--- src/rtl/flashrom_pkg.sv ---
// Shared definitions for the FlashROM read-port initiator: array geometry, FSM states
// and the byte-count clamp applied to incoming transfer requests.
package flashrom_pkg;

    localparam int FROM_AW    = 7;
    localparam int FROM_DW    = 8;
    localparam int FROM_DEPTH = 128;

    typedef enum logic [1:0] {
        IDLE    = 2'd0,
        FETCH   = 2'd1,
        PRESENT = 2'd2,
        FINISH  = 2'd3
    } state_e;

    // Requests longer than the whole array are treated as a full-array read.
    function automatic logic [7:0] clamp_len(input logic [7:0] len);
        logic [7:0] res;
        if (len > 8'(FROM_DEPTH)) begin
            res = 8'(FROM_DEPTH);
        end else begin
            res = len;
        end
        return res;
    endfunction

endpackage

--- src/rtl/flashrom_reader.sv ---
// FlashROM read initiator: walks a byte range, packs byte pairs little-endian into 16-bit
// words on a valid/ready stream. Define FLASHROM_READER_CHECKSUM_EN to add CHECKSUM.
module flashrom_reader
    import flashrom_pkg::*;
#(
    parameter int READ_LATENCY = 2
) (
    input  logic               CLK,
    input  logic               RST_N,
    input  logic               START,
    input  logic [FROM_AW-1:0] START_ADDR,
    input  logic [7:0]         LEN,
    output logic               BUSY,
    output logic               DONE,
    output logic [15:0]        DATA,
    output logic               VALID,
    input  logic               READY,
    output logic [FROM_AW-1:0] FROM_ADDR,
    input  logic [FROM_DW-1:0] FROM_DOUT
`ifdef FLASHROM_READER_CHECKSUM_EN
    ,
    output logic [7:0]         CHECKSUM
`endif
);

    localparam logic [2:0] RL_W = 3'(READ_LATENCY);

    state_e             state_q, state_d;
    logic [FROM_AW-1:0] addr_q, addr_d;
    logic [7:0]         rem_q, rem_d;
    logic [2:0]         wait_q, wait_d;
    logic               hi_q, hi_d;
    logic [15:0]        data_q, data_d;
    logic               valid_q, valid_d;
    logic               busy_q, busy_d;
    logic               done_q, done_d;
    logic               accept_s;
    logic               capture_s;
    logic [7:0]         len_s;

    assign len_s     = clamp_len(LEN);
    // BUSY stays high through the DONE cycle, so it alone gates new requests.
    assign accept_s  = (state_q == IDLE) && START && !busy_q;
    assign capture_s = (state_q == FETCH) && (wait_q == 3'd0);

    // Next-state and datapath updates for the transfer FSM.
    always_comb begin
        state_d = state_q;
        addr_d  = addr_q;
        rem_d   = rem_q;
        wait_d  = wait_q;
        hi_d    = hi_q;
        data_d  = data_q;
        done_d  = 1'b0;
        case (state_q)
            IDLE: begin
                if (accept_s) begin
                    addr_d = START_ADDR;
                    rem_d  = len_s;
                    wait_d = RL_W;
                    hi_d   = 1'b0;
                    data_d = 16'h0000;
                    if (len_s == 8'd0) begin
                        state_d = FINISH;
                    end else begin
                        state_d = FETCH;
                    end
                end else begin
                    state_d = IDLE;
                end
            end
            FETCH: begin
                if (capture_s) begin
                    rem_d  = rem_q - 8'd1;
                    wait_d = RL_W;
                    if (hi_q) begin
                        data_d = {FROM_DOUT, data_q[7:0]};
                    end else begin
                        data_d = {8'h00, FROM_DOUT};
                    end
                    // The last byte's address is kept on the pins after the transfer.
                    if (rem_q > 8'd1) begin
                        addr_d = addr_q + 7'd1;
                    end else begin
                        addr_d = addr_q;
                    end
                    if (hi_q || (rem_q == 8'd1)) begin
                        hi_d    = 1'b0;
                        state_d = PRESENT;
                    end else begin
                        hi_d    = 1'b1;
                        state_d = FETCH;
                    end
                end else begin
                    wait_d = wait_q - 3'd1;
                end
            end
            PRESENT: begin
                if (valid_q && READY) begin
                    wait_d = RL_W;
                    if (rem_q != 8'd0) begin
                        state_d = FETCH;
                    end else begin
                        state_d = FINISH;
                    end
                end else begin
                    state_d = PRESENT;
                end
            end
            FINISH: begin
                done_d  = 1'b1;
                state_d = IDLE;
            end
            default: begin
                state_d = IDLE;
            end
        endcase
        valid_d = (state_d == PRESENT);
        busy_d  = (state_d != IDLE) || done_d;
    end

    // State and output registers.
    always_ff @(posedge CLK or negedge RST_N) begin
        if (!RST_N) begin
            state_q <= IDLE;
            addr_q  <= '0;
            rem_q   <= 8'd0;
            wait_q  <= 3'd0;
            hi_q    <= 1'b0;
            data_q  <= 16'h0000;
            valid_q <= 1'b0;
            busy_q  <= 1'b0;
            done_q  <= 1'b0;
        end else begin
            state_q <= state_d;
            addr_q  <= addr_d;
            rem_q   <= rem_d;
            wait_q  <= wait_d;
            hi_q    <= hi_d;
            data_q  <= data_d;
            valid_q <= valid_d;
            busy_q  <= busy_d;
            done_q  <= done_d;
        end
    end

    assign BUSY      = busy_q;
    assign DONE      = done_q;
    assign DATA      = data_q;
    assign VALID     = valid_q;
    assign FROM_ADDR = addr_q;

`ifdef FLASHROM_READER_CHECKSUM_EN
    logic [7:0] cksum_q, cksum_d;

    // Running modulo-256 sum of the bytes actually read; the pad byte never enters it.
    always_comb begin
        cksum_d = cksum_q;
        if (accept_s) begin
            cksum_d = 8'h00;
        end else if (capture_s) begin
            cksum_d = cksum_q + FROM_DOUT;
        end else begin
            cksum_d = cksum_q;
        end
    end

    // Checksum register.
    always_ff @(posedge CLK or negedge RST_N) begin
        if (!RST_N) begin
            cksum_q <= 8'h00;
        end else begin
            cksum_q <= cksum_d;
        end
    end

    assign CHECKSUM = cksum_q;
`endif

endmodule

--- config.mk ---
export PLATFORM = ihp-sg13g2
export DESIGN_NAME = flashrom_reader
export DESIGN_NICKNAME = d
export VERILOG_FILES = /design/src/rtl/flashrom_pkg.sv /design/src/rtl/flashrom_reader.sv
export SDC_FILE = /design/constraint.sdc
export NUM_CORES = 1
export LEC_CHECK = 0
export BUFFER_PORTS_ARGS = -buffer_cell sg13g2_buf_2
export CORE_UTILIZATION = 40
export DETAILED_ROUTE_END_ITERATION = 16
export PLACE_DENSITY = 0.67
export SLEW_MARGIN = 0
export SYNTH_ARGS = -nofsm -noshare
export SYNTH_HDL_FRONTEND = slang
export SYNTH_SLANG_ARGS = --single-unit
--- constraint.sdc ---
create_clock -name CLK -period 2.05 [get_ports CLK]
set_clock_uncertainty 0.15 [all_clocks]
set_input_delay 0 -clock CLK [delete_from_list [all_inputs] [get_ports CLK]]
set_output_delay 0 -clock CLK [all_outputs]
set_load 0.01 [all_outputs]
==> results of run 1 <==
==> layout make-up <==
| cell class | instances | area (µm²) | share of cell area, % |
|---|---|---|---|
| Sequential cell | 40 | 1960 | 40.7 |
| Multi-Input combinational cell | 151 | 1500 | 31.1 |
| Timing Repair Buffer | 103 | 1120 | 23.3 |
| Clock buffer | 9 | 131 | 2.71 |
| Inverter | 19 | 103 | 2.15 |
==> what timing repair did <==
item,in CTS,in global routing
hold endpoints to repair,37,0
hold buffers,31,0
setup buffers,0,0
==> Yosys cell counts (2+ instances only) <==
library cell	number
nand4_1	2
nand2_1	12
buf_8	2
or2_1	2
mux2_1	2
a21oi_1	16
nor2_1	9
nor2b_2	2
nor4_1	4
nand3b_1	4
nor3_2	2
a21oi_2	2
a21o_1	10
inv_1	19
a22oi_1	14
and2_1	6
nor3_1	5
buf_4	4
nand3_1	17
buf_2	3
nor2b_1	3
nand2b_1	5
buf_1	4
dfrbpq_1	40
o21ai_1	29
==> layout by cell type, fill, tap and decap left out <==
cell / instances
a21o_1: 10
or2_1: 2
a21oi_2: 2
buf_1: 20
nor4_2: 1
nand2b_1: 5
nor2_1: 9
nor3_1: 5
nor4_1: 4
nand3_1: 17
or4_1: 1
mux2_1: 2
and3_1: 1
a22oi_1: 14
and4_1: 1
o21ai_1: 29
buf_4: 9
nand3b_1: 4
and2_1: 6
dfrbpq_1: 40
nand2_1: 12
nor2b_2: 2
a21oi_1: 16
nor3_2: 2
dlygate4sd3_1: 31
nor2b_1: 3
inv_1: 19
buf_2: 52
nor2_2: 1
nand4_1: 2
==> flip-flops by register name (all words and copies together) (netlist names) <==
| register | flops |
|---|---|
| BUSY | 1 |
| DATA | 16 |
| DONE | 1 |
| FROM_ADDR | 7 |
| VALID | 1 |
| hi_q | 1 |
| rem_q | 8 |
| state_q | 2 |
| wait_q | 3 |
==> tightest hold or removal path, cell delays in order <==
cell and delay (ns):
buf_2 0.06, nand3b_1 0.11, buf_1 0.17, nand2_1 0.07
==> per-layer routing <==
| layer | wire (µm) | GRT usage, % | up-vias |
|---|---|---|---|
| Metal5 | 0 | 0 | - |
| Metal4 | 224 | 0.137 | 0 |
| Metal3 | 3180 | 9.36 | 35 |
| Metal2 | 4350 | 17.2 | 874 |
| Metal1 | - | - | 1014 |
==> worst min-delay path by stage <==
stage	end	slack (ns)
3_5_place_dp	DATA[10]$_DFFE_PN0P_	0.03
2_1_floorplan	BUSY$_DFF_PN0_	-0.05
5_1_grt	BUSY$_DFF_PN0_	0.11
3_3_place_gp	DATA[11]$_DFFE_PN0P_	0.02
6_report	BUSY$_DFF_PN0_	0.08
4_1_cts	BUSY$_DFF_PN0_	0.08
==> kinds of logic after synthesis <==
kind of cell	Yosys count	share of synthesized area (%)
compound gates	71	19.2
simple gates	78	20.0
buf+inv	32	7.12
flops	40	52.6
mux	2	0.975
==> power groups by stage <==
| stage | clock network, mW | registers, mW | logic, mW |
|---|---|---|---|
| 3_3_place_gp | 0 | 1.69 | 1.21 |
| 2_1_floorplan | 0 | 1.70 | 0.879 |
| 6_report | 0.328 | 1.68 | 1.30 |
| 4_1_cts | 0.336 | 1.68 | 1.31 |
| 5_1_grt | 0.367 | 1.71 | 1.47 |
| 3_5_place_dp | 0 | 1.70 | 1.23 |
==> flow_summary.json, run 1 <==
{
  "status": "finished, final reports clean",
  "layoutNonFillerInstCount": 322,
  "crit_cells": 7,
  "route.antenna.remaining_nets": 0,
  "cts_sinks": 40,
  "nWellTaps": 0,
  "relSlewSlack_pct": 86.1,
  "worst_setup_path_end_kind": "flop",
  "cts_htree_levels": 3,
  "syn_nets": 250,
  "grt-ovfl-total": 0,
  "min_path_type": "in -> reg",
  "path_common_cell": "nand3_1",
  "fin_crit_ns": 1.74,
  "synth-seq-cells": 40,
  "fillers": 517,
  "synth_top_area_cell": "dfrbpq_1",
  "drt_pre_antenna_iters": 4,
  "path_clk_slew_ns": 0.04,
  "fp.dieW_um": 131,
  "drt_iter0_drc": 90,
  "syn_avg_cell_area_um2": 16.7,
  "period_share_pct": 84.7,
  "synth.area.top_cells": "dfrbpq_1, o21ai_1, nand3_1",
  "worstPathArrival_ns": 1.69,
  "final_layout_size_suffix_gt1_share_pct": 21.4,
  "power_frac_clock_pct": 9.9,
  "finalSetupTns_ns": 0,
  "layout.nets": 351,
  "ff2ff_setup_slack_ns": 0.31,
  "synthFlopType": "dfrbpq_1",
  "worstMarginPinSlew_ns": 0.349,
  "place_inst": 282,
  "cp_num_buf_inv": 2,
  "drcViolationCount": 0,
  "clock_latency_ns": 0.22,
  "pwr_density_cell_nw_per_um2": 689,
  "fin_ws_ns": 0.313,
  "placed_area_um2": 4180,
  "critical_path_required_ns": 2.00,
  "ys.warnings.count": 1,
  "grt.total_usage_pct": 6.41,
  "fmax_mhz": 576,
  "holdWs_ns": 0.0787,
  "num_antenna_cells": 0,
  "crit_start": "state_q[0]$_DFF_PN0_",
  "hpwl_um": 5760,
  "switching_power_mw": 1.05,
  "cellLeakagePower_nw": 296,
  "grt_max_degree": 9,
  "seqPwrFrac_pct": 50.8,
  "vdd_ir_drop_max_v": 0.00554,
  "gp_congestion": 0.501,
  "crit_fanout": 8,
  "core_um2": 9070,
  "vias": 1923,
  "dieArea_um2": 17300,
  "post_cts_resized": 0,
  "rr_worst_depth": 7,
  "grt_pass1_vias": 1962,
  "cts-root-buf": "buf_4",
  "drv_slew": 0,
  "rr_endpoint": "rem_q[0]$_DFFE_PN0P_",
  "area_growth_syn_to_layout_pct": 29.3,
  "ys_seq_area_share_pct": 52.6,
  "viasPerCell": 5.97,
  "intPower_mw": 2.27,
  "rows": 25,
  "hold_violations": 0,
  "cpLargestDelayFamily": "buffers and inverters",
  "worstHoldPathCells": 4,
  "crit_type": "reg -> reg",
  "cts_tree": "built",
  "setup_viol": 0,
  "cts-buffers-inserted": 9,
  "synth_top_area_share_pct": 52.6,
  "sw_frac_of_total_pct": 31.6,
  "io_buffers": 52,
  "dp_slack_ns": 0.644,
  "pin_count": 53,
  "synthCells": 223,
  "wl_per_cell_um": 24.1,
  "critPathCapture": "rem_q[0]$_DFFE_PN0P_",
  "grt_first_pass_wirelength_um": 12400,
  "fin_area_um2": 4820,
  "min_from": "START",
  "initial_core_util_pct": 41.0,
  "syn-cell-area_um2": 3720,
  "slowest_stage": "dlygate4sd3_1",
  "cap_violations": 0,
  "drv_fanout": 0,
  "final_util_pct": 53.1,
  "start_kind": "flop",
  "synth_cell_types": 30,
  "wirelength_um": 7760,
  "cp_cell_sequence": "nor2_2 > nand3b_1 > a21oi_2 > buf_1 > nand3_1 > dlygate4sd3_1 > nand3_1",
  "rsz0062_at_grt": "false",
  "power_mw": 3.32,
  "combPwrFrac_pct": 39.3,
  "clk_path_buf_depth": 2,
  "dieHeight_um": 131,
  "grt_antenna_before_repair": 0,
  "regToRegStartpoint": "state_q[0]$_DFF_PN0_",
  "max_stage_delay_ns": 0.40
}
Note: power is estimated with default switching activity, not from simulation.
==> inputs of run 2 (changes only) <==
- ABC_AREA: unset -> 1
- PLACE_DENSITY: 0.67 -> 0.66
- clock period: 2.05 -> 1.7 ns (I/O delays scaled with it)
==> flow_summary.json, run 2 <==
{
  "status": "finished, final reports clean",
  "pwr_density_cell_nw_per_um2": 905,
  "synthFlopType": "dfrbpq_1",
  "grt_antenna_before_repair": 0,
  "synth_top_area_share_pct": 50.2,
  "clock_latency_ns": 0.22,
  "drv_slew": 0,
  "synth.most_common_cell": "nand2_1",
  "grt_max_degree": 9,
  "cts_htree_levels": 3,
  "rows": 25,
  "fillers": 537,
  "final_util_pct": 53.6,
  "cts-root-buf": "buf_4",
  "drv_fanout": 0,
  "layout_common_cells": "nand2_1, buf_2, dfrbpq_1, o21ai_1, dlygate4sd3_1",
  "layout.nets": 399,
  "syn_nets": 299,
  "setup_viol": 0,
  "pin_count": 53,
  "cellLeakagePower_nw": 296,
  "synth_common_cells": "nand2_1, dfrbpq_1, o21ai_1",
  "worst_setup_path_end_kind": "flop",
  "register_area_um2": 1960,
  "crit_fanout": 8,
  "start_kind": "flop",
  "cts_tree": "built",
  "core_um2": 9300,
  "drcViolationCount": 0,
  "holdWs_ns": 0.126,
  "wl_per_cell_um": 20.9,
  "ys_seq_area_share_pct": 50.2,
  "crit_type": "reg -> reg",
  "final_common_cell": "nand2_1",
  "num_antenna_cells": 0,
  "syn-cell-area_um2": 3900,
  "initial_core_util_pct": 42.0,
  "fin_ws_ns": 0.178,
  "fin_crit_ns": 1.52,
  "multi_input_area_um2": 1730,
  "clk_path_buf_depth": 2,
  "fp.dieW_um": 134,
  "viasPerCell": 5.71,
  "area_growth_syn_to_layout_pct": 27.9,
  "ys.warnings.count": 1,
  "io_buffers": 52,
  "drt_pre_antenna_iters": 4,
  "path_clk_slew_ns": 0.04,
  "fmax_mhz": 657,
  "worstMarginPinSlew_ns": 0.425,
  "cts_sinks": 40,
  "synth_cell_types": 23,
  "vias": 2111,
  "synth_top_area_cell": "dfrbpq_1",
  "period_share_pct": 89.6,
  "syn_avg_cell_area_um2": 14.3,
  "grt_first_pass_wirelength_um": 12600,
  "largest_reg_flops": 16,
  "worstPathArrival_ns": 1.47,
  "synth.area.top_cells": "dfrbpq_1, nand2_1, o21ai_1",
  "grt.total_usage_pct": 6.20,
  "nWellTaps": 0,
  "route.antenna.remaining_nets": 0,
  "finalSetupTns_ns": 0,
  "vdd_ir_drop_max_v": 0.0118,
  "power_mw": 4.51,
  "hold_violations": 0,
  "grt_pass1_vias": 2106,
  "relSlewSlack_pct": 83.0,
  "hpwl_um": 5800,
  "synth-seq-cells": 40,
  "gp_congestion": 0.491,
  "grt-ovfl-total": 0,
  "cap_violations": 0,
  "wirelength_um": 7730,
  "dieHeight_um": 134,
  "min_path_type": "in -> reg",
  "final_layout_size_suffix_gt1_share_pct": 20.5,
  "critical_path_required_ns": 1.65,
  "dp_slack_ns": 0.0858,
  "cts-buffers-inserted": 9,
  "dieArea_um2": 17900,
  "drt_iter0_drc": 99,
  "synthCells": 272
}
run 2: cell count changes in the layout (fill, tap and decap cells not counted), sizes merged, moves of 5 or more:
cell,change
nand2,+80
nor2,+19
nand4,+14
a21oi,-11
a22oi,-10
a21o,-9
nand3,-8
dlygate4sd3,-6
and2,-5
nor4,-5
run 2: cell type report:
class                      instances  share of cell area, %
inverter                          19                   2.07
sequential                        40                   39.3
multi-input combinational        202                   34.7
timing repair buffer             100                   21.3
clock buffer                       9                   2.62
run 2: path summary, 6_finish.rpt:
| kind | startpoint | end | slack (ns) | cells past startpoint |
|---|---|---|---|---|
| worst max-delay path | state_q[1]$_DFF_PN0_ | FROM_ADDR[6]$_DFFE_PN0P_ | 0.18 | 9 |
| worst min-delay path | START | state_q[1]$_DFF_PN0_ | 0.13 | 8 |
| worst max register to register | state_q[1]$_DFF_PN0_ | FROM_ADDR[6]$_DFFE_PN0P_ | 0.18 | 9 |
| worst min register to register | DATA[1]$_DFFE_PN0P_ | DATA[1]$_DFFE_PN0P_ | 0.14 | 2 |
| max in group asynchronous | RST_N | FROM_ADDR[6]$_DFFE_PN0P_ | 0.67 | 4 |
| min in group asynchronous | RST_N | DATA[10]$_DFFE_PN0P_ | 0.23 | 2 |
run 2: through the flow:
step | area, µm² | instances
finish | 4990 | 370
global route | 4990 | 370
detailed placement | 4400 | 331
CTS | 4940 | 365
global placement | 4400 | 331
floorplan | 3900 | 272
run 2: report_power, final:
group          total, mW  internal (mW)  switching, mW
Clock              0.397          0.194          0.203
Sequential          2.08           1.89          0.190
Combinational       2.04          0.803           1.23
Total               4.51           2.89           1.63
run 2: kinds of logic after synthesis:
family / share of synthesized area, %
AOI/OAI and AO/OA: 9.48
xor gates and xnor gates: 1.49
buffers and inverters: 5.35
DFF: 50.2
muxes: 0.465
and+or+nand+nor: 33.0
run 2: critical path, stage by stage, from the launching register on:
cell      delay, ns
dfrbpq_1       0.21
inv_1          0.07
nand2_2        0.11
inv_1          0.08
buf_1          0.18
o21ai_1        0.27
nand3_1        0.10
buf_4          0.13
nand2_1        0.06
nand2_1        0.04
run 2: timing repair:
item | CTS | global route
hold buffers | 25 | 0
setup endpoints to repair | 0 | 31
hold endpoints to repair | 38 | 0
gates resized for setup | 0 | 0
setup buffers | 0 | 5
run 2: metal layers:
| metal | wire length (µm) | GRT usage, % | vias to the layer above | share of wire [%] |
|---|---|---|---|---|
| Metal1 | - | - | 1117 | - |
| Metal2 | 4120 | 15.7 | 948 | 53 |
| Metal3 | 3390 | 9.81 | 46 | 44 |
| Metal4 | 225 | 0 | 0 | 2.9 |
| Metal5 | 0 | 0 | - | 0 |
==> inputs of run 3 (changes only) <==
- ABC_CLOCK_PERIOD_IN_PS: unset -> 1700
- CORE_UTILIZATION: 40 -> 45
- PLACE_DENSITY: 0.66 -> 0.73
- SLEW_MARGIN: 0 -> unset
==> flow_summary.json, run 3 (synthesis gave the netlist of run 2 again) <==
{
  "cts_tree": "built",
  "drt_iter0_drc": 124,
  "grt_pass1_vias": 2098,
  "dieArea_um2": 16400,
  "drv_fanout": 0,
  "worst_setup_path_end_kind": "flop",
  "layoutNonFillerInstCount": 372,
  "layout_common_cells": "nand2_1, buf_2, dfrbpq_1, dlygate4sd3_1, o21ai_1",
  "relSlewSlack_pct": 84.7,
  "grt.total_usage_pct": 7.12,
  "wl_metal3_um": 3380,
  "slowest_stage": "dfrbpq_1",
  "worstPathArrival_ns": 1.54,
  "num_antenna_cells": 0,
  "critical_path_required_ns": 1.64,
  "core_um2": 8400,
  "crit_fanout": 8,
  "grt_antenna_before_repair": 0,
  "cellLeakagePower_nw": 237,
  "clk_path_buf_depth": 2,
  "fillers": 470,
  "area_growth_syn_to_layout_pct": 29.5,
  "setup_viol": 0,
  "dieHeight_um": 128,
  "final_util_pct": 60.1,
  "cpLargestDelayFamily": "simple AND/OR/NAND/NOR gates",
  "cts_sinks": 40,
  "cp_cell_sequence": "inv_1 > nand2_2 > a21oi_2 > nor2_1 > nor2b_1 > nand3_1 > nand2_2 > buf_1 > nand2_1 > o21ai_1",
  "largest_reg_flops": 16,
  "start_kind": "flop",
  "multi_input_area_um2": 1740,
  "worstMarginPinSlew_ns": 0.384,
  "pin_count": 53,
  "period_share_pct": 93.8,
  "io_buffers": 52,
  "viasPerCell": 5.73,
  "fp.dieW_um": 128,
  "wl_metal4_um": 243,
  "cts_htree_levels": 3,
  "wl_metal2_um": 4610,
  "max_stage_delay_ns": 0.23,
  "initial_core_util_pct": 46.4,
  "fin_crit_ns": 1.59,
  "nWellTaps": 0,
  "path_common_cell": "nand2_2",
  "drcViolationCount": 0,
  "gp_congestion": 0.477,
  "rows": 24,
  "rsz0062_at_grt": "true",
  "wirelength_um": 8240,
  "path_clk_slew_ns": 0.04,
  "clock_latency_ns": 0.23,
  "cts-root-buf": "buf_4",
  "route.antenna.remaining_nets": 0,
  "pwr_density_cell_nw_per_um2": 921,
  "grt_max_degree": 9,
  "register_area_um2": 1960,
  "grt_first_pass_wirelength_um": 12900,
  "status": "finished, final reports clean",
  "drv_slew": 0,
  "cts-buffers-inserted": 9,
  "vias": 2130,
  "vdd_ir_drop_max_v": 0.00951,
  "drt_pre_antenna_iters": 4,
  "final_layout_size_suffix_gt1_share_pct": 22.0,
  "grt-ovfl-total": 0,
  "layout.nets": 401,
  "place_inst": 331,
  "ff2ff_setup_slack_ns": 0.11,
  "cp_num_buf_inv": 2,
  "crit_type": "reg -> reg",
  "final_common_cell": "nand2_1",
  "wl_per_cell_um": 22.1,
  "hpwl_um": 6040,
  "maxUsedRoutingLayer": "Metal4",
  "cap_violations": 0,
  "hold_violations": 0,
  "fmax_mhz": 627,
  "min_path_type": "in -> reg"
}
run 3: changes by cell type in the layout (fill, tap and decap cells not counted), sizes merged:
cell	change
buf	-2
dlygate4sd3	+4
run 3: metrics by stage:
stage	setup slack [ns]	area (µm²)	setup TNS, ns	power [mW]	hold WS (ns)
finish	0.106	5050	0	4.65	0.0985
global route	-0.0462	5050	-0.221	4.99	0.124
CTS	0.0424	5000	0	4.53	0.0976
detailed placement	0.0737	4400	0	4.01	0.0372
global placement	0.124	4400	0	3.96	0.0364
floorplan	0.392	3900	0	3.45	-0.0530
run 3: where the power goes:
part,switching (mW),internal [mW]
combinational,1.27,0.885
sequential,0.199,1.89
clock,0.211,0.194
run 3: cell type report:
| type | count | share of cell area (%) |
|---|---|---|
| Multi-Input combinational cell | 202 | 34.4 |
| Inverter | 19 | 2.05 |
| Timing Repair Buffer | 102 | 22.2 |
| Sequential cell | 40 | 38.8 |
| Clock buffer | 9 | 2.59 |
run 3: path summary, 6_finish.rpt:
check                      depth (start not counted)              endpoint            startpoint
min in group asynchronous                          2  DATA[13]$_DFFE_PN0P_                 RST_N
setup / recovery                                  10  DATA[13]$_DFFE_PN0P_  state_q[1]$_DFF_PN0_
hold / removal                                     8  state_q[1]$_DFF_PN0_                 START
setup reg to reg                                  10  DATA[13]$_DFFE_PN0P_  state_q[1]$_DFF_PN0_
hold reg to reg                                    2  DATA[12]$_DFFE_PN0P_  DATA[12]$_DFFE_PN0P_
max in group asynchronous                          3  rem_q[5]$_DFFE_PN0P_                 RST_N
run 3: routing by layer:
| layer | up-vias | GRT usage (%) |
|---|---|---|
| Metal4 | 0 | 0.350 |
| Metal3 | 43 | 10.5 |
| Metal2 | 963 | 18.6 |
| Metal1 | 1124 | - |
| Metal5 | - | 0 |
run 3: repair_timing:
action | CTS | global route
setup buffers | 0 | 4
setup endpoints to repair | 0 | 27
endpoints found under the hold margin | 34 | 0
hold buffers | 29 | 0
gates resized for setup | 0 | 6
run 3: tightest hold or removal path: stages:
cell	delay, ns
buf_2	0.06
inv_1	0.03
nor2_1	0.03
nand2_1	0.05
nor2_1	0.04
nand2_1	0.04
nor2b_1	0.13
nand2_1	0.07
